The PDK used here is IHP SG13G2 with a modified .lib file: the timing, capacitance and power values were changed, while the .lef, .gds and wire RC files are unchanged. All results below are for the modified .lib, and differ from what the original PDK gives.

--- src/rtl/sqrt_pkg.sv ---
// Shared definitions for the square-root sequencing controller.
package sqrt_pkg;

    typedef enum logic [2:0] {
        IDLE = 3'd0,
        LOAD = 3'd1,
        ITER = 3'd2,
        CORR = 3'd3,
        DONE = 3'd4,
        FAIL = 3'd5
    } state_t;

    // Root update encodings seen by the DataPath on mux_root.
    localparam logic       ROOT_INC      = 1'b0;   // root + 1
    localparam logic       ROOT_SEL_CORR = 1'b1;   // root + ROOT_CORR
    localparam logic [7:0] ROOT_CORR     = 8'hFD;  // -3: undoes the pipeline overshoot

    localparam int DEF_MAX_ITER = 256;

endpackage

--- src/rtl/sqrt_ctrl_if.sv ---
// Handshake and DataPath control bundle of the square-root controller.
interface sqrt_ctrl_if #(
    parameter int CNT_W = 9
);
    logic             start_i;
    logic             abort_i;
    logic             N_i;
    logic             wr_input_o;
    logic             wr_square_o;
    logic             en_pipe_o;
    logic             mux_root_o;
    logic             ready_dp_o;
    logic             busy_o;
    logic             done_o;
    logic             err_o;
    logic [CNT_W-1:0] iter_o;

    // Controller side.
    modport slave (
        input  start_i, abort_i, N_i,
        output wr_input_o, wr_square_o, en_pipe_o, mux_root_o, ready_dp_o,
               busy_o, done_o, err_o, iter_o
    );

    // System / DataPath side.
    modport master (
        output start_i, abort_i, N_i,
        input  wr_input_o, wr_square_o, en_pipe_o, mux_root_o, ready_dp_o,
               busy_o, done_o, err_o, iter_o
    );
endinterface

--- src/rtl/sqrt_iter_cnt.sv ---
// Saturating iteration counter with synchronous clear and terminal-count flag.
module sqrt_iter_cnt #(
    parameter int MAX_ITER = 256,
    parameter int CNT_W    = 9
) (
    input  logic             clk,
    input  logic             rst,
    input  logic             clr,
    input  logic             en,
    output logic [CNT_W-1:0] cnt,
    output logic             tc
);
    localparam logic [CNT_W-1:0] MAX_C  = CNT_W'(MAX_ITER);
    localparam logic [CNT_W-1:0] LAST_C = CNT_W'(MAX_ITER - 1);
    localparam logic [CNT_W-1:0] ONE_C  = {{(CNT_W-1){1'b0}}, 1'b1};

    logic [CNT_W-1:0] cnt_r;

    // Count sampled iterations; hold at MAX_ITER instead of wrapping.
    always_ff @(posedge clk or posedge rst) begin
        if (rst) begin
            cnt_r <= '0;
        end else if (clr) begin
            cnt_r <= '0;
        end else if (en && (cnt_r != MAX_C)) begin
            cnt_r <= cnt_r + ONE_C;
        end else begin
            cnt_r <= cnt_r;
        end
    end

    assign cnt = cnt_r;
    // High when the next increment reaches MAX_ITER.
    assign tc  = (cnt_r == LAST_C);

endmodule

--- src/rtl/sqrt_ctrl.sv ---
// Sequencing FSM for the two-stage pipelined square-root DataPath.
module sqrt_ctrl
    import sqrt_pkg::*;
#(
    parameter int MAX_ITER = DEF_MAX_ITER,
    parameter int CNT_W    = 9
) (
    input  logic       clk,
    input  logic       rst,
    sqrt_ctrl_if.slave bus
);
    state_t           state_r, state_nxt_s;
    logic             phase_r, phase_nxt_s;
    logic             cnt_clr_s, cnt_en_s, tc_s;
    logic [CNT_W-1:0] cnt_s;

    logic wr_input_nxt_s, wr_square_nxt_s, en_pipe_nxt_s, mux_root_nxt_s;
    logic ready_nxt_s, busy_nxt_s, done_nxt_s, err_nxt_s;
    logic wr_input_r, wr_square_r, en_pipe_r, mux_root_r;
    logic ready_r, busy_r, done_r, err_r;

    sqrt_iter_cnt #(
        .MAX_ITER (MAX_ITER),
        .CNT_W    (CNT_W)
    ) u_iter_cnt (
        .clk (clk),
        .rst (rst),
        .clr (cnt_clr_s),
        .en  (cnt_en_s),
        .cnt (cnt_s),
        .tc  (tc_s)
    );

    // State and pipeline-phase registers.
    always_ff @(posedge clk or posedge rst) begin
        if (rst) begin
            state_r <= IDLE;
            phase_r <= 1'b0;
        end else begin
            state_r <= state_nxt_s;
            phase_r <= phase_nxt_s;
        end
    end

    // Next-state logic; abort outranks both the N flag and the overflow check.
    always_comb begin
        state_nxt_s = state_r;
        phase_nxt_s = phase_r;
        cnt_clr_s   = 1'b0;
        cnt_en_s    = 1'b0;
        case (state_r)
            IDLE: begin
                if (bus.start_i) begin
                    state_nxt_s = LOAD;
                    cnt_clr_s   = 1'b1;
                end else begin
                    state_nxt_s = IDLE;
                end
            end
            LOAD: begin
                if (bus.abort_i) begin
                    state_nxt_s = IDLE;
                end else begin
                    state_nxt_s = ITER;
                    phase_nxt_s = 1'b0;
                end
            end
            ITER: begin
                if (bus.abort_i) begin
                    state_nxt_s = IDLE;
                end else begin
                    phase_nxt_s = ~phase_r;
                    // N is only meaningful once the stage-2 result is valid.
                    if (phase_r) begin
                        cnt_en_s = 1'b1;
                        if (bus.N_i) begin
                            state_nxt_s = CORR;
                        end else if (tc_s) begin
                            state_nxt_s = FAIL;
                        end else begin
                            state_nxt_s = ITER;
                        end
                    end else begin
                        state_nxt_s = ITER;
                    end
                end
            end
            CORR: begin
                if (bus.abort_i) begin
                    state_nxt_s = IDLE;
                end else begin
                    state_nxt_s = DONE;
                end
            end
            DONE:    state_nxt_s = IDLE;
            FAIL:    state_nxt_s = IDLE;
            default: state_nxt_s = IDLE;
        endcase
    end

    // Output decode from the upcoming state so every output is a flop.
    always_comb begin
        wr_input_nxt_s  = 1'b0;
        wr_square_nxt_s = 1'b0;
        en_pipe_nxt_s   = 1'b0;
        mux_root_nxt_s  = ROOT_INC;
        ready_nxt_s     = 1'b0;
        done_nxt_s      = 1'b0;
        err_nxt_s       = 1'b0;
        case (state_nxt_s)
            IDLE: begin
            end
            LOAD: begin
                wr_input_nxt_s = 1'b1;
                en_pipe_nxt_s  = 1'b1;
            end
            ITER: begin
                en_pipe_nxt_s   = 1'b1;
                wr_square_nxt_s = phase_nxt_s;
            end
            CORR: begin
                en_pipe_nxt_s  = 1'b1;
                mux_root_nxt_s = ROOT_SEL_CORR;
            end
            DONE: begin
                done_nxt_s  = 1'b1;
                ready_nxt_s = 1'b1;
            end
            FAIL: begin
                err_nxt_s = 1'b1;
            end
            default: begin
            end
        endcase
        busy_nxt_s = (state_nxt_s != IDLE);
    end

    // Output registers.
    always_ff @(posedge clk or posedge rst) begin
        if (rst) begin
            wr_input_r  <= 1'b0;
            wr_square_r <= 1'b0;
            en_pipe_r   <= 1'b0;
            mux_root_r  <= 1'b0;
            ready_r     <= 1'b0;
            busy_r      <= 1'b0;
            done_r      <= 1'b0;
            err_r       <= 1'b0;
        end else begin
            wr_input_r  <= wr_input_nxt_s;
            wr_square_r <= wr_square_nxt_s;
            en_pipe_r   <= en_pipe_nxt_s;
            mux_root_r  <= mux_root_nxt_s;
            ready_r     <= ready_nxt_s;
            busy_r      <= busy_nxt_s;
            done_r      <= done_nxt_s;
            err_r       <= err_nxt_s;
        end
    end

    assign bus.wr_input_o  = wr_input_r;
    assign bus.wr_square_o = wr_square_r;
    assign bus.en_pipe_o   = en_pipe_r;
    assign bus.mux_root_o  = mux_root_r;
    assign bus.ready_dp_o  = ready_r;
    assign bus.busy_o      = busy_r;
    assign bus.done_o      = done_r;
    assign bus.err_o       = err_r;
    assign bus.iter_o      = cnt_s;

endmodule

--- src/flat_wrapper.sv ---
// flat-port wrapper written by rule: the top's interface ports become plain ports
module sqrt_ctrl_flat import sqrt_pkg::*;
#(
    parameter int MAX_ITER = DEF_MAX_ITER,
    parameter int CNT_W    = 9
)
  (clk, rst, bus_start_i, bus_abort_i, bus_N_i, bus_wr_input_o, bus_wr_square_o, bus_en_pipe_o, bus_mux_root_o, bus_ready_dp_o, bus_busy_o, bus_done_o, bus_err_o, bus_iter_o);
  sqrt_ctrl_if #(.CNT_W(CNT_W)) bus_i ();
  input  logic clk;
  input  logic rst;
  input wire logic [$bits(bus_i.start_i)-1:0] bus_start_i;
  input wire logic [$bits(bus_i.abort_i)-1:0] bus_abort_i;
  input wire logic [$bits(bus_i.N_i)-1:0] bus_N_i;
  output wire logic [$bits(bus_i.wr_input_o)-1:0] bus_wr_input_o;
  output wire logic [$bits(bus_i.wr_square_o)-1:0] bus_wr_square_o;
  output wire logic [$bits(bus_i.en_pipe_o)-1:0] bus_en_pipe_o;
  output wire logic [$bits(bus_i.mux_root_o)-1:0] bus_mux_root_o;
  output wire logic [$bits(bus_i.ready_dp_o)-1:0] bus_ready_dp_o;
  output wire logic [$bits(bus_i.busy_o)-1:0] bus_busy_o;
  output wire logic [$bits(bus_i.done_o)-1:0] bus_done_o;
  output wire logic [$bits(bus_i.err_o)-1:0] bus_err_o;
  output wire logic [$bits(bus_i.iter_o)-1:0] bus_iter_o;
  assign bus_i.start_i = bus_start_i;
  assign bus_i.abort_i = bus_abort_i;
  assign bus_i.N_i = bus_N_i;
  assign bus_wr_input_o = bus_i.wr_input_o;
  assign bus_wr_square_o = bus_i.wr_square_o;
  assign bus_en_pipe_o = bus_i.en_pipe_o;
  assign bus_mux_root_o = bus_i.mux_root_o;
  assign bus_ready_dp_o = bus_i.ready_dp_o;
  assign bus_busy_o = bus_i.busy_o;
  assign bus_done_o = bus_i.done_o;
  assign bus_err_o = bus_i.err_o;
  assign bus_iter_o = bus_i.iter_o;
  sqrt_ctrl #(.MAX_ITER(MAX_ITER), .CNT_W(CNT_W)) u_core (.clk(clk), .rst(rst), .bus(bus_i));
endmodule
--- config.mk ---
export PLATFORM = ihp-sg13g2
export DESIGN_NAME = sqrt_ctrl_flat
export DESIGN_NICKNAME = d
export VERILOG_FILES = /design/src/rtl/sqrt_pkg.sv /design/src/rtl/sqrt_ctrl_if.sv /design/src/rtl/sqrt_iter_cnt.sv /design/src/rtl/sqrt_ctrl.sv /design/src/flat_wrapper.sv
export SDC_FILE = /design/constraint.sdc
export NUM_CORES = 1
export LEC_CHECK = 0
export BUFFER_PORTS_ARGS = -buffer_cell sg13g2_buf_2
export CAP_MARGIN = 20
export CORE_UTILIZATION = 40
export DETAILED_ROUTE_END_ITERATION = 10
export LIB_FILES = /design/modified/sg13g2_stdcell_typ_1p20V_25C.lib
export SLEW_MARGIN = 40
export SYNTH_ARGS = -nofsm -noshare
export SYNTH_HDL_FRONTEND = slang
export SYNTH_SLANG_ARGS = --single-unit
--- constraint.sdc ---
create_clock -name clk -period 1.3 [get_ports clk]
set_clock_uncertainty 0.15 [all_clocks]
set_input_delay 0 -clock clk [delete_from_list [all_inputs] [get_ports clk]]
set_output_delay 0 -clock clk [all_outputs]
set_load 0.05 [all_outputs]
--- ihp-sg13g2_excerpts/config.mk ---
# Excerpt of ihp-sg13g2/config.mk
# The design's config.mk overrides what is set with ?=.
export DONT_USE_CELLS += \
sg13g2_lgcp_1 \
sg13g2_sighold \
sg13g2_slgcp_1 \
sg13g2_dfrbp_2
export IO_PLACER_V ?= Metal2
export IO_PLACER_H ?= Metal3
export MIN_ROUTING_LAYER    ?= Metal2
export MAX_ROUTING_LAYER    ?= Metal5
--- ihp-sg13g2_excerpts/tech.lef ---
# Excerpt of ihp-sg13g2/lef/sg13g2_tech.lef
LAYER Metal2
  TYPE ROUTING ;
  DIRECTION VERTICAL ;
  PITCH 0.48 ;
  WIDTH 0.20 ;
END Metal2
LAYER Metal3
  TYPE ROUTING ;
  DIRECTION HORIZONTAL ;
  PITCH 0.42 ;
  WIDTH 0.20 ;
END Metal3
LAYER Metal4
  TYPE ROUTING ;
  DIRECTION VERTICAL ;
  PITCH 0.48 ;
  WIDTH 0.20 ;
END Metal4
LAYER Metal5
  TYPE ROUTING ;
  DIRECTION HORIZONTAL ;
  PITCH 0.42 ;
  WIDTH 0.20 ;
END Metal5
# Excerpt of ihp-sg13g2/lef/sg13g2_stdcell.lef
SITE CoreSite
  CLASS CORE ;
  SIZE 0.48 BY 3.78 ;
END CoreSite
--- ihp-sg13g2_excerpts/setRC.tcl ---
# Excerpt of ihp-sg13g2/setRC.tcl
# kohm/um and pF/um, for estimates until the routed wires are extracted.
set_layer_rc -layer Metal2 -resistance 2.53519E-03 -capacitance 1.69121E-04
set_layer_rc -layer Metal3 -resistance 1.54329E-03 -capacitance 1.82832E-04
set_layer_rc -layer Metal4 -resistance 6.31424E-04 -capacitance 1.66454E-04
set_layer_rc -layer Metal5 -resistance 6.84051E-04 -capacitance 8.57431E-05
set_wire_rc -signal -resistance 2.07259E-03 -capacitance 1.73072E-04
set_wire_rc -clock -resistance 2.48603E-03 -capacitance 1.44812E-04
--- ihp-sg13g2_excerpts/modified/cells.lib ---
/* Modified .lib (not the original IHP SG13G2 values) */
/* An excerpt, not the whole library; the values are the modified ones that the flow read. It holds,
   for a selection of cell families, the type with the most instances after synthesis (run 1). It
   also covers part of the worst setup path after layout (run 1). Delay tables are given for some
   arcs of that path, cut to the rows and columns near its slews and loads. Further tables are
   examples, with their first few index points only. Everything else is left out. */
/* /design/modified/sg13g2_stdcell_typ_1p20V_25C.lib (modified) */
library (sg13g2_stdcell_typ_1p20V_25C) {
  delay_model : table_lookup;
  capacitive_load_unit (1,pf);
  leakage_power_unit : "1pW";
  time_unit : "1ns";
  voltage_unit : "1V";
  nom_voltage : 1.2;
  power_lut_template (POWER_7x7ds1) {
    variable_1 : input_transition_time;
    variable_2 : total_output_net_capacitance;
  }
  lu_table_template (TIMING_DELAY_7x7ds1) {
    variable_1 : input_net_transition;
    variable_2 : total_output_net_capacitance;
  }
  power_lut_template (passive_POWER_7x1ds1) {
    variable_1 : input_transition_time;
  }
  cell (sg13g2_a21oi_1) {
    area : 9.072;
    cell_leakage_power : 111.043;
    pin (Y) {
      direction : "output";
      function : "!((A1*A2)+B1)";
      timing () {
        related_pin : "A1";
        timing_sense : negative_unate;
        timing_type : combinational;
        cell_rise (TIMING_DELAY_7x7ds1) {
          index_1 ("0.0186, 0.0966, 0.174");
          index_2 ("0.001, 0.0234");
          values ( \
            "0.0295534, 0.112583", \
            "0.0457681, 0.133032", \
            "0.0546441, 0.150225" \
          );
        }
      }
    }
    pin (A1) {
      direction : "input";
      capacitance : 0.0044606;
    }
    pin (A2) {
      direction : "input";
      capacitance : 0.00451325;
    }
    pin (B1) {
      direction : "input";
      capacitance : 0.00425987;
    }
  }
  cell (sg13g2_and2_1) {
    area : 9.072;
    cell_leakage_power : 145.867;
    pin (X) {
      direction : "output";
      function : "(A*B)";
      timing () {
        related_pin : "B";
        timing_sense : positive_unate;
        timing_type : combinational;
        cell_rise (TIMING_DELAY_7x7ds1) {
          index_1 ("0.0966, 0.174, 0.3294");
          index_2 ("0.001, 0.0234");
          values ( \
            "0.07939, 0.133703", \
            "0.0958308, 0.151078", \
            "0.119546, 0.176762" \
          );
        }
      }
    }
    pin (A) {
      direction : "input";
      capacitance : 0.00289852;
    }
    pin (B) {
      direction : "input";
      capacitance : 0.00289118;
    }
  }
  cell (sg13g2_buf_4) {
    area : 14.5152;
    cell_leakage_power : 576.875;
    pin (X) {
      direction : "output";
      function : "A";
    }
    pin (A) {
      direction : "input";
      capacitance : 0.00507195;
    }
  }
  cell (sg13g2_dfrbpq_1) {
    area : 48.9888;
    cell_leakage_power : 627.935;
    pin (Q) {
      direction : "output";
      function : "IQ";
      timing () {
        related_pin : "CLK";
        timing_sense : non_unate;
        timing_type : rising_edge;
        cell_fall (TIMING_DELAY_7x7ds1) {
          index_1 ("0.0186, 0.0966, 0.174");
          index_2 ("0.001, 0.0234, 0.039");
          values ( \
            "0.126514, 0.171477, 0.199859", \
            "0.157353, 0.202419, 0.230914", \
            "0.178085, 0.223128, 0.251592" \
          );
        }
      }
    }
    pin (CLK) {
      direction : "input";
      capacitance : 0.00335131;
      internal_power () {
        rise_power (passive_POWER_7x1ds1) {
          index_1 ("0.0186, 0.0966, 0.174");
          values ( \
            "0.0134771, 0.0130058, 0.013038" \
          );
        }
      }
    }
    pin (D) {
      direction : "input";
      capacitance : 0.00171774;
    }
    pin (RESET_B) {
      direction : "input";
      capacitance : 0.00615486;
    }
    ff (IQ,IQN) {
      clear : "RESET_B'";
      clocked_on : "CLK";
      next_state : "D";
    }
  }
  cell (sg13g2_dlygate4sd3_1) {
    area : 16.3296;
    pin (X) {
      direction : "output";
      function : "A";
      timing () {
        related_pin : "A";
        timing_sense : positive_unate;
        timing_type : combinational;
        cell_rise (TIMING_DELAY_7x7ds1) {
          index_1 ("0.0186, 0.0966, 0.174");
          index_2 ("0.001, 0.0234");
          values ( \
            "0.27259, 0.334134", \
            "0.304679, 0.366253", \
            "0.328382, 0.389891" \
          );
        }
      }
    }
    pin (A) {
      direction : "input";
      capacitance : 0.0020574;
    }
  }
  cell (sg13g2_inv_1) {
    area : 5.4432;
    cell_leakage_power : 88.8345;
    pin (Y) {
      direction : "output";
      function : "!(A)";
      timing () {
        related_pin : "A";
        timing_sense : negative_unate;
        timing_type : combinational;
        cell_rise (TIMING_DELAY_7x7ds1) {
          index_1 ("0.0186, 0.0966, 0.174");
          index_2 ("0.001, 0.0234, 0.039");
          values ( \
            "0.0123388, 0.0509381, 0.0768822", \
            "0.0239, 0.0764274, 0.103405", \
            "0.0296756, 0.096618, 0.126742" \
          );
        }
      }
    }
    pin (A) {
      direction : "input";
      capacitance : 0.00432985;
    }
  }
  cell (sg13g2_mux2_1) {
    area : 18.144;
    cell_leakage_power : 428.63;
    pin (X) {
      direction : "output";
      function : "(!S*A0)+(S*A1)";
      timing () {
        related_pin : "A0";
        timing_sense : positive_unate;
        timing_type : combinational;
        cell_rise (TIMING_DELAY_7x7ds1) {
          index_1 ("0.0186, 0.0966");
          index_2 ("0.001, 0.0234");
          values ( \
            "0.0754296, 0.142855", \
            "0.109336, 0.177079" \
          );
        }
      }
    }
    pin (A0) {
      direction : "input";
      capacitance : 0.00367033;
    }
    pin (A1) {
      direction : "input";
      capacitance : 0.00380769;
    }
    pin (S) {
      direction : "input";
      capacitance : 0.00666641;
    }
  }
  cell (sg13g2_nand2b_2) {
    area : 14.5152;
    pin (Y) {
      direction : "output";
      function : "!(!A_N*B)";
      timing () {
        related_pin : "A_N";
        timing_sense : positive_unate;
        timing_type : combinational;
        cell_fall (TIMING_DELAY_7x7ds1) {
          index_1 ("0.0186, 0.0966, 0.174");
          index_2 ("0.001, 0.0468");
          values ( \
            "0.0665287, 0.148704", \
            "0.0966857, 0.179038", \
            "0.117346, 0.200712" \
          );
        }
      }
    }
    pin (A_N) {
      direction : "input";
      capacitance : 0.00312355;
    }
    pin (B) {
      direction : "input";
      capacitance : 0.00797424;
    }
  }
  cell (sg13g2_nand3_1) {
    area : 9.072;
    cell_leakage_power : 85.4411;
    pin (Y) {
      direction : "output";
      function : "!(A*B*C)";
      internal_power () {
        related_pin : "C";
        rise_power (POWER_7x7ds1) {
          index_1 ("0.0186, 0.0966, 0.174");
          index_2 ("0.001, 0.0234, 0.039");
          values ( \
            "0.00279404, 0.0028082, 0.00276114", \
            "0.00254182, 0.00268145, 0.00267456", \
            "0.00261296, 0.00261444, 0.0026522" \
          );
        }
      }
    }
    pin (A) {
      direction : "input";
      capacitance : 0.00408927;
    }
    pin (B) {
      direction : "input";
      capacitance : 0.00427348;
    }
    pin (C) {
      direction : "input";
      capacitance : 0.00423042;
    }
  }
  cell (sg13g2_nor2_1) {
    area : 7.2576;
    cell_leakage_power : 162.53;
    pin (Y) {
      direction : "output";
      function : "!(A+B)";
      internal_power () {
        related_pin : "B";
        rise_power (POWER_7x7ds1) {
          index_1 ("0.0186, 0.0966, 0.174");
          index_2 ("0.001, 0.0234");
          values ( \
            "0.00249055, 0.00295639", \
            "0.00239755, 0.00267397", \
            "0.00256935, 0.00264931" \
          );
        }
      }
    }
    pin (A) {
      direction : "input";
      capacitance : 0.00349678;
    }
    pin (B) {
      direction : "input";
      capacitance : 0.00335692;
    }
  }
  cell (sg13g2_nor3_2) {
    area : 16.3296;
    pin (Y) {
      direction : "output";
      function : "!(A+B+C)";
      timing () {
        related_pin : "C";
        timing_sense : negative_unate;
        timing_type : combinational;
        cell_rise (TIMING_DELAY_7x7ds1) {
          index_1 ("0.0186, 0.0966, 0.174");
          index_2 ("0.001, 0.0468");
          values ( \
            "0.0384273, 0.210427", \
            "0.0577077, 0.234756", \
            "0.0695466, 0.260162" \
          );
        }
      }
    }
    pin (A) {
      direction : "input";
      capacitance : 0.00662364;
    }
    pin (B) {
      direction : "input";
      capacitance : 0.00661457;
    }
    pin (C) {
      direction : "input";
      capacitance : 0.00640763;
    }
  }
  cell (sg13g2_o21ai_1) {
    area : 9.072;
    cell_leakage_power : 178.562;
    pin (Y) {
      direction : "output";
      function : "!((A1+A2)*B1)";
      timing () {
        related_pin : "A1";
        timing_sense : negative_unate;
        timing_type : combinational;
        cell_rise (TIMING_DELAY_7x7ds1) {
          index_1 ("0.0186, 0.0966, 0.174");
          index_2 ("0.001, 0.0234, 0.039");
          values ( \
            "0.0735256, 0.24599, 0.364082", \
            "0.104883, 0.281635, 0.400039", \
            "0.125272, 0.312142, 0.430979" \
          );
        }
      }
    }
    pin (A1) {
      direction : "input";
      capacitance : 0.00488875;
    }
    pin (A2) {
      direction : "input";
      capacitance : 0.00484387;
    }
    pin (B1) {
      direction : "input";
      capacitance : 0.00465396;
    }
  }
  cell (sg13g2_or2_1) {
    area : 9.072;
    cell_leakage_power : 117.193;
    pin (X) {
      direction : "output";
      function : "(A+B)";
      timing () {
        related_pin : "A";
        timing_sense : positive_unate;
        timing_type : combinational;
        cell_rise (TIMING_DELAY_7x7ds1) {
          index_1 ("0.0186, 0.0966");
          index_2 ("0.001, 0.0234");
          values ( \
            "0.0450934, 0.0978728", \
            "0.0748243, 0.128022" \
          );
        }
      }
    }
    pin (A) {
      direction : "input";
      capacitance : 0.00313531;
    }
    pin (B) {
      direction : "input";
      capacitance : 0.00291734;
    }
  }
  cell (sg13g2_xnor2_1) {
    area : 14.5152;
    cell_leakage_power : 397.325;
    pin (Y) {
      direction : "output";
      function : "!(A^B)";
      timing () {
        related_pin : "A";
        timing_sense : non_unate;
        timing_type : combinational;
        cell_rise (TIMING_DELAY_7x7ds1) {
          index_1 ("0.0186, 0.0966, 0.174");
          index_2 ("0.001, 0.0234, 0.039");
          values ( \
            "0.0331816, 0.113713, 0.168572", \
            "0.0499821, 0.133336, 0.188416", \
            "0.0604188, 0.150284, 0.20584" \
          );
        }
      }
    }
    pin (A) {
      direction : "input";
      capacitance : 0.0075332;
    }
    pin (B) {
      direction : "input";
      capacitance : 0.00681834;
    }
  }
}
(results with the modified .lib)
== Cells and area after synthesis (run 1), for the excerpt's cell types ==
{| class="wikitable"
|+ Instances and area
! library cell !! number !! area (um2)
|-
| dfrbpq_1 || 20 || 979.8
|-
| nor2_1 || 9 || 65.3
|-
| nand3_1 || 7 || 63.5
|-
| inv_1 || 6 || 32.7
|-
| a21oi_1 || 5 || 45.4
|-
| o21ai_1 || 5 || 45.4
|-
| xnor2_1 || 4 || 58.1
|-
| and2_1 || 3 || 27.2
|-
| mux2_1 || 2 || 36.3
|-
| or2_1 || 2 || 18.1
|-
| nor3_2 || 1 || 16.3
|-
| buf_4 || 1 || 14.5
|-
| nand2b_2 || 1 || 14.5
|-
| other types (14) || 28 || 295.7
|-
| all cells || 94 || 1712.8
|}

== Cell delays on the worst setup path of the routed design (run 1) ==
With extracted wires. A load is pins plus wire; the timer also models wire resistance, so a delay can differ from the table's value at that load.

* Path type: flip-flop to flip-flop
* Clock arrival at the launching flip-flop: 0.1618 ns

{| class="wikitable"
|+ Arc by arc
! library cell !! timing arc !! transitions !! input wire delay (ns) !! input transition (ns) !! load (pF) !! arc delay (ns) !! arrival at the output (ns)
|-
| dfrbpq_1 || CLK->Q || rise->fall || 0.0000 || 0.0539 || 0.0170 || 0.1724 || 0.3342
|-
| nand2b_2 || A_N->Y || fall->fall || 0.0002 || 0.0492 || 0.0437 || 0.1544 || 0.4888
|-
| nor3_2 || C->Y || fall->rise || 0.0007 || 0.1166 || 0.0361 || 0.1988 || 0.6883
|-
| and2_1 || B->X || rise->rise || 0.0004 || 0.2138 || 0.0027 || 0.1062 || 0.7948
|-
| dlygate4sd3_1 || A->X || rise->rise || 0.0000 || 0.0234 || 0.0025 || 0.2787 || 1.0735
|}

* Arrival time: 1.0735 ns
* Data required time: 1.2133 ns
* Setup slack: 0.1398 ns

(results with the modified .lib)
==> results.md, run 1 <==
- Outcome: complete, no violations
- Synthesized cell area: between 1500 and 2000 µm²
- 1st-pass router iterations: 4
- Yosys Warn Count: 1
- Sequential share of power: approximately 67%
- Largest net degree at the start of global routing: 9
- Cells along the critical path: nand2b_2 > nor3_2 > and2_1 > dlygate4sd3_1
- Critical path endpoint category: register
- Post-CTS sizing: 0
- Worst Hold Launch: u_core.state_r[2]$_DFF_PP0_
- Seq cells post-synth: 20
- Hold-fix buffers at CTS: 6
- Combinational fraction of design power: between 10% and 20%
- R2R Path Start: u_core.state_r[0]$_DFF_PP0_
- CP max FO: 8
- First-pass GRT wire length: ~5000 µm
- Post-Layout Cell Count: ~130
- CP top delay family: simple AND/OR/NAND/NOR gates
- Peak VDD IR: 4.81 mV
- I/O pin count: 22
- Core area: slightly below 4000 µm²
- Worst stage delay on the critical path: roughly 280 ps
- Drt initial violations: between 50 and 60
- Distinct cells, synth: 27
- WP data arrival: about 1100 ps
- Die footprint: 10100 µm²
- Pins over their fanout limit: 0
- Seq/Total Area, Yosys: around 57%
- Max Freq: between 0.8 and 0.9 GHz
- Hold Path Sink: u_core.bus.busy_o$_DFF_PP0_
- Initial antenna violation count: 0
- Critical Path RT: between 1000 and 1500 ps
- Fill cell instance count of the final layout: 225
- Syn-to-layout area delta: 20.3%
- Pwr dens: 844 nW/µm²
- Vias in the first global route: 801
- Nets: ~140
- Antenna diode count: 0
- Fin. max-slew vios: 0
- DRC: 0
- Die Y: around 100 µm
- Worst path slowest cell: dlygate4sd3_1
- Tmin final: around 1200 ps
- Synth Instances: 94
- PortBufs: 21
- Final worst-path cycle share: around nine tenths
- H-tree levels: 2
- CTS root buf: buf_2
- Post-CTS Setup Inserts: 0
- Leak Pwr: 214 nW
- FF-to-FF End: u_core.bus.mux_root_o$_DFF_PP0_
- TritonCTS Sinks: 20
- GRT Total Usage: 4.86%
- Worst-Margin Slew: about 230 ps
- Power, Total: approximately 1.7 mW
- Clk network pwr share: about 16%
- Post-layout util: between 50% and 60%
- Hold_ws: roughly 82 ps
- RSZ-0062 raised after global routing: false
- Setup TNS: 0 ps
- Initial core utilization: 43.7%
- Worst R2R Setup Slack: 140 ps
- Final ANT Viol Nets: 0
- Post-DP HPWL: 2310 µm
- Worst R2R Path Depth: 4
- Crit path launch type: register
- Setup-failing EPs final: 0
- Buf+Inv Stages, Crit Path: 1
- Max-slew headroom: between 90% and 100%
- Commonest non-fill, non-tap cell in the layout: buf_2
- Max-Cap Viols: 0
- Int Pwr: about 1.4 mW
- Final hold vios: 0
- Switching Fraction: 21.1%
- Number of cells in the design after placement: between 100 and 150
- Cells on Worst Hold Path: 1
- Via count: roughly 790
- Row cnt: 16
- NetSw: ~370 µW
- Drt total wl: between 3000 and 4000 µm
- GPL Wtd Cong: around 0.47
- Synth Net Count: 99
- Cts bufs inserted: 5
- Kind of critical path: reg2reg
- Clk buf depth: 2
- Die width: 100 µm
- Worst-Skew Late Latency: between 150 and 200 ps
- Hold WC Path Type: reg2reg
- Most frequent cells in the layout: buf_2, dfrbpq_1, nor2_1
- Syn_area_per_cell: approximately 18 µm²
- Avg WL per Cell: roughly 24 µm
- Ratio of cells with drive above 1 in the final layout: around a quarter
- Residual overflow from global routing: 0
- Reg clk slew, reported paths: about 50 ps
- Synth Flop Type: dfrbpq_1
- CTS tree: done
- Via density per instance: 6.10
- # Taps: 0
[layout make-up]
class | instances | area (µm²) | share of cell area [%]
clock buffers | 5 | 45.4 | 2.20
inverters | 6 | 32.7 | 1.58
multi-input cells | 66 | 679 | 32.9
flip-flops and latches | 20 | 980 | 47.5
repair buffers | 32 | 325 | 15.8
[registers in the layout (all words and copies together), names as in the netlist]
register and cells:
u_core.phase_r 1, u_core.bus.wr_input_o 1, u_core.bus.wr_square_o 1, u_core.bus.err_o 1, u_core.u_iter_cnt.cnt 9, u_core.bus.mux_root_o 1
u_core.state_r 3, u_core.bus.busy_o 1, u_core.bus.ready_dp_o 1, u_core.bus.en_pipe_o 1
[layer usage]
layer | part of all wire (%) | global-route usage (%) | vias to the layer above | wire length (µm)
Metal1 | - | - | 418 | -
Metal2 | 53 | 12.0 | 359 | 1610
Metal3 | 46 | 7.69 | 10 | 1400
Metal4 | 1.7 | 0.297 | 0 | 53
Metal5 | 0 | 0 | - | 0
[worst reg2reg max path, stage delays in order (launching register included)]
cell	delay [ps]
dfrbpq_1	170
nand2b_2	150
nor3_2	200
and2_1	110
dlygate4sd3_1	280
[per-stage QoR]
step	worst slack (ps)	area [µm²]
floorplan	244	1710
global placement	309	1920
detailed placement	283	1920
CTS	144	2060
global route	85.7	2060
finish	140	2060
[how the worst max path moves through the flow]
stage,start,end,slack [ps],cells past startpoint
floorplan,u_core.u_iter_cnt.cnt[2]$_DFFE_PP0P_,u_core.u_iter_cnt.cnt[8]$_DFFE_PP0P_,240,4
global placement,u_core.u_iter_cnt.cnt[3]$_DFFE_PP0P_,u_core.bus.en_pipe_o$_DFF_PP0_,310,4
detailed placement,u_core.u_iter_cnt.cnt[3]$_DFFE_PP0P_,u_core.u_iter_cnt.cnt[8]$_DFFE_PP0P_,280,4
CTS,u_core.state_r[0]$_DFF_PP0_,u_core.bus.mux_root_o$_DFF_PP0_,140,4
global route,u_core.state_r[0]$_DFF_PP0_,u_core.bus.mux_root_o$_DFF_PP0_,90,4
finish,u_core.state_r[0]$_DFF_PP0_,u_core.bus.mux_root_o$_DFF_PP0_,140,4
[cell families (layout without fill, tap and decap cells)]
logic type | count (synthesis) | after routing | synth area share (%)
buffers and inverters | 8 | 43 | 3.18
AND/OR/NAND/NOR | 47 | 47 | 26.5
XOR/XNOR | 4 | 4 | 3.39
flip-flops | 20 | 20 | 57.2
multiplexers | 2 | 2 | 2.12
AO/OA/AOI/OAI | 13 | 13 | 7.63
[cell usage after synthesis, types with 2 or more instances]
cell | n | share of area, %
nor4_1 | 6 | 3.8
dfrbpq_1 | 20 | 57
nand2b_1 | 2 | 1.1
xnor2_1 | 4 | 3.4
o21ai_1 | 5 | 2.6
a21oi_1 | 5 | 2.6
nand2_1 | 3 | 1.3
and2_1 | 3 | 1.6
mux2_1 | 2 | 2.1
a21o_1 | 2 | 1.5
inv_1 | 6 | 1.9
or2_1 | 2 | 1.1
nand4_1 | 2 | 1.3
nor3_1 | 5 | 2.6
nor2_1 | 9 | 3.8
nand3_1 | 7 | 3.7
[power by group through the flow]
stage,combinational [mW],clock (mW),sequential (mW)
5_1_grt,0.330,0.304,1.17
4_1_cts,0.309,0.276,1.16
3_5_place_dp,0.279,0,1.18
6_report,0.306,0.272,1.16
3_3_place_gp,0.278,0,1.18
2_1_floorplan,0.126,0,1.24
No activity file was read; power rests on OpenSTA's default activity.
==> inputs of run 2 (changes only) <==
ABC_AREA = 1   (was unset)
(results with the modified .lib)
==> run 2 against run 1 <==
Effect of this change: utilization decreased by 3.9 points; maximum frequency is 9.0% higher; first-iteration DRC count is 7.8% higher; routed wire length decreased by 3.0%; sequential cell count is the same; sequential power about the same.
==> results.md, run 2 <==
- Outcome: complete, no violations
- Cell mode on critical path: nand3_1
- Commonest cells post-synth: dfrbpq_1, nand2_1, inv_1
- RSZ-0062 raised after global routing: false
- Via count: 800 (+1.7%)
- Peak VDD IR: 5.49 mV (+14%)
- Hold WC Path Type: reg2reg
- Vias in the first global route: 838 (+4.6%)
- Largest area contributor in the netlist: dfrbpq_1
- Pins over their fanout limit: 0 (unchanged)
- Core area: 4190 µm² (+7.0%)
- Hold Path Sink: u_core.bus.ready_dp_o$_DFF_PP0_
- Cells on Worst Hold Path: 2 (+1)
- Seq/Total Area, Yosys: 56.5% (-0.72 points)
- Worst Hold Launch: u_core.state_r[0]$_DFF_PP0_
- Multiplexer share of the synthesized area: 0% (-2.1 points)
- H-tree levels: 2 (unchanged)
- Switching Fraction: 20.5% (-0.55 points)
- Pwr dens: 832 nW/µm² (-1.5%)
- GPL Wtd Cong: 0.484 (+2.8%)
- Worst stage delay on the critical path: 230 ps (-50 ps)
- Tmin final: 1060 ps (-95.4 ps)
- Reg clk slew, reported paths: 50 ps (about the same)
- Int Pwr: 1.35 mW (-1.7%)
- Drt initial violations: 55 (+7.8%)
- Setup-failing EPs final: 0 (unchanged)
- WP data arrival: 970 ps (-100 ps)
- DR WL Metal3: 1400 µm (+0.14%)
- Final ANT Viol Nets: 0 (unchanged)
- Final worst-path cycle share: 81.9% (-7.3 points)
- Fill cell instance count of the final layout: 258 (+15%)
- Kind of critical path: reg2reg
- Worst R2R Setup Slack: 240 ps (+100 ps)
- Max Freq: 0.939 GHz (+9.0%)
- Max-slew headroom: 91.0% (about the same)
- Critical path endpoint category: register
- Drt total wl: 2960 µm (-3.0%)
- Count leader, synth: dfrbpq_1
- Die Y: 101 µm (+0.41%)
- Simple-Gate Fraction of Synth Area: 29.3% (+2.8 points)
- Antenna diode count: 0 (unchanged)
- Worst R2R Path Depth: 5 (+1)
- Yosys Warn Count: 1 (unchanged)
- Nets: 149 (+9.6%)
- Wire length on Metal2: 1530 µm (-4.7%)
- First-pass GRT wire length: 5000 µm (-0.44%)
- Seq cells post-synth: 20 (unchanged)
- Main combinational cell family by area after synthesis: simple AND/OR/NAND/NOR gates
- Combinational fraction of design power: 16.1% (-1.5 points)
- CTS tree: done
- Syn-to-layout area delta: 17.8%
- Area contributors post-synth: dfrbpq_1, nand2_1, inv_1, nand3_1, nor2_1
- GRT Total Usage: 4.48% (-0.39 points)
- Largest net degree at the start of global routing: 9 (unchanged)
- Worst path slowest cell: dfrbpq_1
- Synthesized cell area: 1730 µm² (+1.3%)
- Worst-Margin Slew: 227 ps (+0.721 ps)
- Max reg flops: 9 (unchanged)
- CP max FO: 6 (-2)
- DP Worst Slack: 240 ps (-42.6 ps)
- R2R Path Start: u_core.u_iter_cnt.cnt[2]$_DFFE_PP0P_
- Initial core utilization: 41.3% (-2.4 points)
- Sequential share of power: 68.2% (+1.4 points)
- I/O pin count: 22 (unchanged)
- Syn_area_per_cell: 15.6 µm² (-14%)
- Most frequent cells in the layout: buf_2, dfrbpq_1, nand2_1
- Row cnt: 17 (+1)
- Ratio of cells with drive above 1 in the final layout: 24.6% (+1.4 points)
- TritonCTS Sinks: 20 (unchanged)
- # Taps: 0 (unchanged)
- Via density per instance: 5.63 (-7.7%)
- Post-route cell area: 2040 µm² (-0.88%)
- Synth top area share: 56.5% (-0.72 points)
- Worst-Skew Late Latency: 160 ps (about the same)
- XOR/XNOR Fraction of Synth Area: 3.35% (-0.043 points)
- Avg WL per Cell: 20.9 µm (-12%)
- Max-Cap Viols: 0 (unchanged)
- Synth Flop Type: dfrbpq_1
- Fin. max-slew vios: 0 (unchanged)
- NetSw: 348 µW (-4.9%)
- Clk buf depth: 2 (unchanged)
- FF-to-FF End: u_core.bus.busy_o$_DFF_PP0_
- Synth Instances: 111 (+18%)
- Initial antenna violation count: 0 (unchanged)
- Worst Setup Slack, final: 235 ps (+95.4 ps)
- Distinct cells, synth: 19 (-30%)
- PortBufs: 21 (unchanged)
- Cts bufs inserted: 5 (unchanged)
- CTS root buf: buf_2
- Leak Pwr: 241 nW (+13%)
- Metal4 wire len: 35 µm (-34%)
- Post-synthesis compound-gate area fraction: 3.35% (-4.3 points)
- Critical Path RT: 1210 ps (about the same)
- Crit path launch type: register
- Dpl cell area: 1930 µm² (+0.76%)
- Cells along the critical path: nand3_1 > nor3_2 > nand4_1 > nand2b_1 > nand3_1
- Residual overflow from global routing: 0 (unchanged)
- Post-DP HPWL: 2280 µm (-1.4%)
- Die footprint: 10200 µm² (+0.83%)
- Commonest non-fill, non-tap cell in the layout: buf_2
- DRC: 0 (unchanged)
- Die width: 101 µm (+0.41%)
- Setup TNS: 0 ps (unchanged)
- Synth Net Count: 116 (+17%)
- Clk network pwr share: 15.6% (about the same)
- 1st-pass router iterations: 4 (unchanged)
- Final hold vios: 0 (unchanged)
-- run 2: changes by cell type after synthesis, moves of 4 or more --
cell	delta
o21ai_1	-5
nand2_1	+15
inv_2	+4
inv_1	+10
nor4_1	-5
-- run 2: how the worst max path moves through the flow --
| stage | startpoint | endpoint | slack, ps | cells after the start |
|---|---|---|---|---|
| after floorplan | u_core.u_iter_cnt.cnt[2]$_DFFE_PP0P_ | u_core.bus.busy_o$_DFF_PP0_ | 220 | 5 |
| after global placement | u_core.u_iter_cnt.cnt[2]$_DFFE_PP0P_ | u_core.bus.busy_o$_DFF_PP0_ | 250 | 5 |
| after detailed placement | u_core.u_iter_cnt.cnt[2]$_DFFE_PP0P_ | u_core.bus.busy_o$_DFF_PP0_ | 240 | 5 |
| after CTS | u_core.u_iter_cnt.cnt[2]$_DFFE_PP0P_ | u_core.bus.busy_o$_DFF_PP0_ | 230 | 5 |
| after global routing | u_core.u_iter_cnt.cnt[2]$_DFFE_PP0P_ | u_core.bus.busy_o$_DFF_PP0_ | 140 | 6 |
| final | u_core.u_iter_cnt.cnt[2]$_DFFE_PP0P_ | u_core.bus.busy_o$_DFF_PP0_ | 240 | 5 |
-- run 2: repair_timing --
item / CTS / global route
hold buffers: 4 / 0
resized for setup: 0 / 0
hold endpoints to repair: 18 / 0
setup buffers: 0 / 0
-- run 2: cell families (layout without fill, tap and decap cells) --
logic type	count (synthesis)	in the layout
AND/OR/NAND/NOR	59	59
flip-flops	20	20
buffers and inverters	22	53
AO/OA/AOI/OAI	6	6
XOR/XNOR	4	4
-- run 2: routing by layer --
layer | vias up | track usage (%) | share of wire [%]
Metal1 | 425 | - | -
Metal2 | 363 | 11.6 | 52
Metal3 | 12 | 6.98 | 47
Metal4 | 0 | 0 | 1.2
Metal5 | - | 0 | 0
-- run 2: power by group through the flow --
stage / sequential [mW] / clock, mW / combinational (mW)
after global placement: 1.17 / 0 / 0.263
final: 1.16 / 0.266 / 0.274
after detailed placement: 1.17 / 0 / 0.264
after global routing: 1.16 / 0.300 / 0.299
after floorplan: 1.24 / 0 / 0.117
after CTS: 1.16 / 0.275 / 0.276
-- run 2: cell type report --
cell class / count / area, µm² / area share (%)
inverter: 20 / 116 / 5.68
sequential: 20 / 980 / 48.0
clock buffer: 5 / 45.4 / 2.22
multi-input combinational: 69 / 624 / 30.6
timing repair buffer: 28 / 278 / 13.6
-- run 2: stage by stage --
stage	total power, mW	std cells	util, %	hold WS (ps)
floorplan	1.35	111	-	-89.5
global placement	1.44	133	46.1	-16.3
detailed placement	1.44	133	46.1	-9.70
CTS	1.71	142	48.7	101
global route	1.76	142	48.7	106
finish	1.70	142	48.7	104
-- run 2: critical path, delay by kind of cell (launching register included) --
family           cells  cell delay, ps
and+or+nand+nor      5             590
DFF                  1             230
==> inputs of run 3 (changes only) <==
clock period = 1.09 ns   (was 1.3 ns; I/O delays follow)
(results with the modified .lib)
==> run 3 against run 2 <==
Effect of this change: cell area up 1.1%; register-to-register slack worse by 150 ps; maximum frequency up 5.8%; combinational power up 19%; routed wire length down 6.5%; critical path depth up 2; non-clock buffer count up 2; global-route usage down 0.16 points; highest routed layer unchanged.
==> results.md, run 3 (synthesis results as in run 2) <==
- Post-layout util: 49.2% (+0.52 points)
- Post-Layout Cell Count: 144 (+1.4%)
- Worst path slowest cell: dfrbpq_1
- Largest net degree at the start of global routing: 9 (unchanged)
- Final ANT Viol Nets: 0 (unchanged)
- Outcome: complete, no violations
- Fill cell instance count of the final layout: 258 (unchanged)
- Pins over their fanout limit: 0 (unchanged)
- Core area: 4190 µm² (unchanged)
- CTS root buf: buf_2
- GPL Wtd Cong: 0.484 (about the same)
- Crit path launch type: register
- Leak Pwr: 242 nW (+0.31%)
- H-tree levels: 2 (unchanged)
- Critical Path RT: 1010 ps (-200 ps)
- Commonest non-fill, non-tap cell in the layout: buf_2
- Initial antenna violation count: 0 (unchanged)
- Max-slew headroom: 91.7% (+0.72 points)
- I/O pin count: 22 (unchanged)
- Setup-failing EPs final: 0 (unchanged)
- Fin. max-slew vios: 0 (unchanged)
- Final worst-path cycle share: 92.3% (+10 points)
- FF-to-FF End: u_core.u_iter_cnt.cnt[8]$_DFFE_PP0P_
- Buf+Inv Stages, Crit Path: 1 (+1)
- GRT Total Usage: 4.32% (-0.16 points)
- Max-Cap Viols: 0 (unchanged)
- RSZ-0062 raised after global routing: false
- Drt total wl: 2770 µm (-6.5%)
- Nets: 151 (+1.3%)
- CP max FO: 6 (unchanged)
- Final hold vios: 0 (unchanged)
- Critical path depth: 7 (+2)
- CP top delay family: simple AND/OR/NAND/NOR gates
- Max reg flops: 9 (unchanged)
- Die width: 101 µm (unchanged)
- Drt initial violations: 61 (+11%)
- Clk buf depth: 2 (unchanged)
- Peak VDD IR: 3.32 mV (-40%)
- Reg clk slew, reported paths: 50 ps (about the same)
- Vias in the first global route: 812 (-3.1%)
- Setup TNS: 0 ps (unchanged)
- R2R Path Start: u_core.u_iter_cnt.cnt[1]$_DFFE_PP0P_
- DRC: 0 (unchanged)
- Worst R2R Setup Slack: 80 ps (-150 ps)
- Post-DP HPWL: 2180 µm (-4.3%)
- Critical path endpoint category: register
- First-pass GRT wire length: 4770 µm (-4.5%)
- PortBufs: 21 (unchanged)
- Tmin final: 1010 ps (-58.6 ps)
- 1st-pass router iterations: 4 (unchanged)
- Die Y: 101 µm (unchanged)
- Ratio of cells with drive above 1 in the final layout: 26.4% (+1.7 points)
- Avg WL per Cell: 19.3 µm (-7.8%)
- Setup crit end: u_core.u_iter_cnt.cnt[8]$_DFFE_PP0P_
- Via density per instance: 5.31 (-5.7%)
- Cts bufs inserted: 5 (unchanged)
- Row cnt: 17 (unchanged)
- Hold WC Path Type: reg2reg
- Worst-Skew Late Latency: 160 ps (about the same)
- Worst R2R Path Depth: 7 (+2)
- Initial core utilization: 41.3% (unchanged)
- CTS tree: done
- Crit path from: u_core.u_iter_cnt.cnt[1]$_DFFE_PP0P_
- Cells along the critical path: nand3_1 > nor3_2 > buf_2 > nand2_1 > xnor2_1 > nand3_1 > nand2_1
- Antenna diode count: 0 (unchanged)
- Die footprint: 10200 µm² (unchanged)
- Pwr dens: 981 nW/µm² (+18%)
- Number of cells in the design after placement: 134 (+0.75%)
- Residual overflow from global routing: 0 (unchanged)
- Max Freq: 0.994 GHz (+5.8%)
- Syn-to-layout area delta: 19.0%
- WP data arrival: 930 ps (-40 ps)
- Worst-Margin Slew: 209 ps (-18.2 ps)
- Via count: 765 (-4.4%)
- TritonCTS Sinks: 20 (unchanged)
- Most frequent cells in the layout: buf_2, dfrbpq_1, nand2_1
- # Taps: 0 (unchanged)
- Worst stage delay on the critical path: 210 ps (-20 ps)
- Kind of critical path: reg2reg
## run 3: changes by cell type in the layout (fill, tap and decap cells not counted), sizes merged
cell and change:
buf +2
## run 3: timing repair
action,CTS,global route
endpoints found under the hold margin,17,0
setup endpoints to repair,0,4
resized for setup,0,2
hold buffers,4,0
setup buffers,0,1
## run 3: per-stage QoR
stage / hold WS (ps) / instance area [µm²] / setup slack, ps / total power, mW
floorplan: -89.5 / 1730 / 12.0 / 1.61
global placement: -12.0 / 1940 / 107 / 1.71
global route: 85.3 / 2060 / 11.8 / 2.10
detailed placement: -12.5 / 1940 / 42.7 / 1.72
CTS: 93.6 / 2050 / 31.3 / 2.04
finish: 90.8 / 2060 / 83.8 / 2.03
## run 3: layer usage
layer / GRT usage (%) / wire (µm)
Metal2: 10.7 / 1420
Metal3: 7.08 / 1330
Metal4: 0 / 25
Metal5: 0 / 0
## run 3: worst min-delay path by stage
stage | from | to | slack [ps] | depth (start not counted)
floorplan | bus_abort_i | u_core.bus.ready_dp_o$_DFF_PP0_ | -90 | 1
global placement | bus_abort_i | u_core.bus.ready_dp_o$_DFF_PP0_ | -10 | 2
detailed placement | bus_abort_i | u_core.bus.ready_dp_o$_DFF_PP0_ | -10 | 2
CTS | u_core.phase_r$_DFF_PP0_ | u_core.bus.wr_square_o$_DFF_PP0_ | 90 | 1
global route | bus_abort_i | u_core.bus.ready_dp_o$_DFF_PP0_ | 90 | 3
finish | u_core.phase_r$_DFF_PP0_ | u_core.bus.wr_square_o$_DFF_PP0_ | 90 | 1
## run 3: layout make-up
cell class	count	area, µm²	share of cell area, %
repair buffers	30	294	14.2
flip-flops and latches	20	982	47.5
multi-input cells	69	628	30.4
clock buffers	5	45.4	2.20
inverters	20	116	5.62
## run 3: power breakdown
group	internal [mW]	total [mW]	switching (mW)
clock network	0.147	0.320	0.172
logic	0.117	0.327	0.210
registers	1.35	1.38	0.0317
total	1.61	2.03	0.414
